--- src/rtl/arith_pkg.sv ---
// arith_pkg: shared types and sizing helpers for the iterative arithmetic units
package arith_pkg;
    typedef enum logic [1:0] {IDLE, BUSY, DONE} state_e;
    localparam int DEF_WIDTH = 32;
    localparam int DEF_TAG_W = 4;
    function automatic int cnt_w(input int w);
        return $clog2(w);
    endfunction
endpackage

--- src/rtl/restoring_div_step.sv ---
// restoring_div_step: one combinational subtract-and-restore division step
module restoring_div_step #(
    parameter int WIDTH = 32
) (
    input  logic [WIDTH-1:0] rem,
    input  logic             q_msb,
    input  logic [WIDTH-1:0] divisor,
    output logic [WIDTH-1:0] next_rem,
    output logic             q_bit
);
    logic [WIDTH:0] t, b, s;
    logic [WIDTH:0] c;
    assign t = {rem, q_msb};
    assign b = ~{1'b0, divisor};
    assign c[0] = 1'b1;
    for (genvar i = 0; i <= WIDTH; i++) begin : g_sum
        assign s[i] = t[i] ^ b[i] ^ c[i];
    end
    for (genvar i = 0; i < WIDTH; i++) begin : g_carry
        assign c[i+1] = (t[i] & b[i]) | (c[i] & (t[i] ^ b[i]));
    end
    assign q_bit    = ~s[WIDTH];
    assign next_rem = q_bit ? s[WIDTH-1:0] : t[WIDTH-1:0];
endmodule

--- src/rtl/iter_divider.sv ---
// iter_divider: iterative restoring unsigned divider with tagged valid/ready handshakes
module iter_divider
    import arith_pkg::*;
#(
    parameter int WIDTH = DEF_WIDTH,
    parameter int TAG_W = DEF_TAG_W
) (
    input  logic             clk,
    input  logic             reset,
    input  logic             flush,
    input  logic             in_valid,
    output logic             in_ready,
    input  logic [TAG_W-1:0] in_tag,
    input  logic [WIDTH-1:0] in_dividend,
    input  logic [WIDTH-1:0] in_divisor,
    output logic             out_valid,
    input  logic             out_ready,
    output logic [TAG_W-1:0] out_tag,
    output logic [WIDTH-1:0] out_quotient,
    output logic [WIDTH-1:0] out_remainder,
    output logic             out_div_by_zero
);
    localparam int CW = cnt_w(WIDTH);
    state_e state_q, state_d;
    logic [CW-1:0] cnt_q, cnt_d;
    logic [TAG_W-1:0] tag_q, tag_d;
    logic [WIDTH-1:0] q_q, q_d, rem_q, rem_d, dvs_q, dvs_d;
    logic dbz_q, dbz_d;
    logic [WIDTH-1:0] step_rem;
    logic step_bit;

    restoring_div_step #(.WIDTH(WIDTH)) u_step (
        .rem     (rem_q),
        .q_msb   (q_q[WIDTH-1]),
        .divisor (dvs_q),
        .next_rem(step_rem),
        .q_bit   (step_bit)
    );

    assign in_ready        = state_q == IDLE;
    assign out_valid       = state_q == DONE;
    assign out_tag         = tag_q;
    assign out_quotient    = q_q;
    assign out_remainder   = rem_q;
    assign out_div_by_zero = dbz_q;

    // next state: flush aborts everything, otherwise accept / step / hand off
    always_comb begin
        state_d = state_q;
        cnt_d   = cnt_q;
        tag_d   = tag_q;
        q_d     = q_q;
        rem_d   = rem_q;
        dvs_d   = dvs_q;
        dbz_d   = dbz_q;
        if (flush) begin
            state_d = IDLE;
        end else begin
            case (state_q)
                IDLE: if (in_valid) begin
                    state_d = BUSY;
                    tag_d   = in_tag;
                    q_d     = in_dividend;
                    dvs_d   = in_divisor;
                    rem_d   = '0;
                    cnt_d   = CW'(WIDTH - 1);
                    dbz_d   = in_divisor == '0;
                end
                BUSY: begin
                    rem_d   = step_rem;
                    q_d     = {q_q[WIDTH-2:0], step_bit};
                    cnt_d   = cnt_q - 1'b1;
                    state_d = cnt_q == '0 ? DONE : BUSY;
                end
                DONE: state_d = out_ready ? IDLE : DONE;
                default: state_d = IDLE;
            endcase
        end
    end

    // state and datapath registers, all cleared by reset
    always_ff @(posedge clk) begin
        if (reset) begin
            state_q <= IDLE;
            cnt_q   <= '0;
            tag_q   <= '0;
            q_q     <= '0;
            rem_q   <= '0;
            dvs_q   <= '0;
            dbz_q   <= 1'b0;
        end else begin
            state_q <= state_d;
            cnt_q   <= cnt_d;
            tag_q   <= tag_d;
            q_q     <= q_d;
            rem_q   <= rem_d;
            dvs_q   <= dvs_d;
            dbz_q   <= dbz_d;
        end
    end
endmodule

--- config.mk ---
export PLATFORM = asap7
export DESIGN_NAME = iter_divider
export DESIGN_NICKNAME = d
export VERILOG_FILES = /design/src/rtl/arith_pkg.sv /design/src/rtl/restoring_div_step.sv /design/src/rtl/iter_divider.sv
export SDC_FILE = /design/constraint.sdc
export NUM_CORES = 1
export LEC_CHECK = 0
export ABC_AREA = 1
export BUFFER_PORTS_ARGS = -buffer_cell BUFx3_ASAP7_75t_R
export CORE_ASPECT_RATIO = 0.6
export CORE_UTILIZATION = 60
export CORNER = BC
export DETAILED_ROUTE_END_ITERATION = 10
export PLACE_DENSITY = 0.9
export SKIP_CTS_REPAIR_TIMING = 1
export SLEW_MARGIN = 5
export SYNTH_ARGS = -nofsm -noshare
export SYNTH_HDL_FRONTEND = slang
export SYNTH_SLANG_ARGS = --single-unit
--- constraint.sdc ---
# times in ps, capacitances in fF
create_clock -name clk -period 2720 [get_ports clk]
set_clock_uncertainty 10 [all_clocks]
set_input_delay 136 -clock clk [delete_from_list [all_inputs] [get_ports clk]]
set_output_delay 136 -clock clk [all_outputs]
set_load 2 [all_outputs]
==> reports/results.ini <==
[sta]
setup_tns_ps = 0
setup_viol = 0
hold_viol_final = 0
worst_pin_slew_ps = 255
fmax_mhz = 759
period_needed_ps = 1317
final_max_slew_viol_count = 0
finalCritPeriodShare_pct = 48.4
rsz0062_at_grt = no
slew_headroom_pct = 20.3

[layout]
utilization_pct = 71.6
nets = 940
syn_to_final_growth_pct = 15.3
antennaDiodeCount = 0
finalNonFillerCells = 909
layout_common_cells = BUFx3, NAND2x1, INVx1
design_area_sq_um = 104
drive_above_1_share_pct = 33.5
final_common_cell = BUFx3

[critical_path]
path_common_cell = FAx1
ff2ff_setup_slack_ps = 1403
rr_worst_depth = 68
timing.rr.start = dvs_q[0]
crit_arrival_ps = 1343
cp.required_ps = 2747
crit_start = dvs_q[0]
worstSetupPathType = flop to flop
cp-start-kind = flop
cp_slowest_cell = NOR2x1
cp_max_fo = 33
max_stage_delay_ps = 109
endpoint_kind = flop

[logic_synthesis]
ys_seq_area_share_pct = 35.0
syn_nets = 829
ys.flop_type = DFFHQNx1
async_flop_share_pct = 0
synth.cell_area_sq_um = 89.9
ys_ff_latch = 108
yosys_warnings = 1
synth_cells = 725
syn_area_per_cell_sq_um = 0.124
synthDistinctLibCells = 23

[detailed_routing]
antenna_left = 0
wire_per_inst_um = 1.94
wirelength_mm = 1.77
dr.pass1.iters = 4
dr_total_vias = 6359
drc = 0
drt-initial-drc-count = 168
vias_per_cell = 7.00

[global_route]
grt_pass1_wl_mm = 2.90
grtUsageTotal_pct = 10.7
grt_max_degree = 69
grt_overflow = 0
grt_pass1_vias = 5992

[placement]
gp_congestion = 0.532
io_buffers = 143
dpl_cell_area_sq_um = 101
hpwl_mm = 1.29
place_inst = 893

[power_and_ir_drop]
powerDensity_nw_per_um2 = 1380
p_leak_nw = 65.6
totalPowerFinal_mw = 0.143
peakVddDrop_uv = 704

[hold_path]
min_path_cells = 1
hold_path.class = flop to flop
holdCritStartpoint = cnt_q[1]

[clocking]
cts_tree = built
cts.reportedPaths.clkPinSlew_ps = 25
cts-root-buf = BUFx4
h-tree-depth = 3
numCtsBuffers = 9
cts.path.max_buffers = 2
clk-insertion-delay-late_ps = 51
cts_sinks = 108

[floorplan]
dieHeight_um = 11.5
die_w_um = 17.8
std_cell_rows = 34
start_util_pct = 62.1
ioPinCount = 144
coreArea_sq_um = 145
dieArea_sq_um = 204

[flow_run]
drv_cap = 0

[run_status]
status = finished clean

kinds of logic (layout without fill, tap and decap cells):
family          Yosys count  after routing  synth area share (%)
compound gates          191            191                  22.4
fa+ha+maj                31             31                  7.04
buf+inv                 159            275                  9.79
flops                   108            108                  35.0
simple gates            236            236                  25.7
registers in the layout, indices dropped and copies added (netlist names):
name / count
out_tag: 4
out_quotient: 32
dvs_q: 32
out_remainder: 32
cnt_q: 5
out_div_by_zero: 1
state_q: 2
stage by stage:
stage / setup slack (ps) / hold WS, ps
CTS: 1413 / 32.9
floorplan: 1665 / 30.1
detailed placement: 1424 / 32.5
global route: 1343 / 34.6
global placement: 1453 / 31.2
finish: 1403 / 32.8
layer usage:
metal  wire length [um]  part of all wire (%)  GRT usage, %  vias up
M6                    0                     0             0        0
M2                  712                    40          26.2     3423
M1                    -                     -             -     2437
M7                    0                     0             0        -
M5                   89                   5.0          3.48        0
M3                  799                    45          19.6      393
M4                  166                   9.4          3.27      106
worst max-delay path, delay by kind of cell, from the launching register on:
family                   cells  cell delay (ps)
adder cells (fa/ha/maj)     31              542
buffers and inverters       31              474
AND/OR/NAND/NOR              5              191
flip-flops                   1               38
AO/OA/AOI/OAI                1               11
synthesized netlist by cell type (3+ instances only):
library cell | count | area [sq um]
INVx1 | 109 | 4.77
NAND3x1 | 31 | 4.97
FAx1 | 31 | 6.33
BUFx3 | 4 | 0.350
DFFHQNx1 | 108 | 31.5
OA211x2 | 30 | 3.50
INVx2 | 4 | 0.233
AND2x2 | 4 | 0.350
AND3x1 | 3 | 0.262
AOI21x1 | 41 | 4.78
NOR2x1 | 56 | 4.90
BUFx6f | 3 | 0.437
BUFx4f | 4 | 0.467
BUFx2 | 35 | 2.55
OA21x2 | 78 | 7.96
OAI21x1 | 5 | 0.583
AO21x1 | 36 | 3.15
NAND2x1 | 138 | 12.1
cell type report:
| class | instances | area, sq um |
|---|---|---|
| Fill cell | 736 | 41.0 |
| Clock buffer | 14 | 2.42 |
| Inverter | 113 | 5.00 |
| Tap cell | 68 | 1.98 |
| Timing Repair Buffer | 146 | 12.9 |
| Multi-Input combinational cell | 458 | 49.7 |
| Sequential cell | 108 | 31.5 |
| Clock inverter | 2 | 0.175 |
where the power goes:
group	internal, mW	leakage, nW	switching [mW]
Sequential	0.0635	17.6	0.00305
Clock	0.0244	2.32	0.0209
Combinational	0.0154	45.7	0.0154
Total	0.103	65.6	0.0393
path summary, 6_finish.rpt:
check	to
worst min-delay path	cnt_q[1]
worst max register to register	out_remainder[7]
worst max-delay path	out_remainder[7]
worst min register to register	cnt_q[1]
No activity file was read; power rests on OpenSTA's default activity.
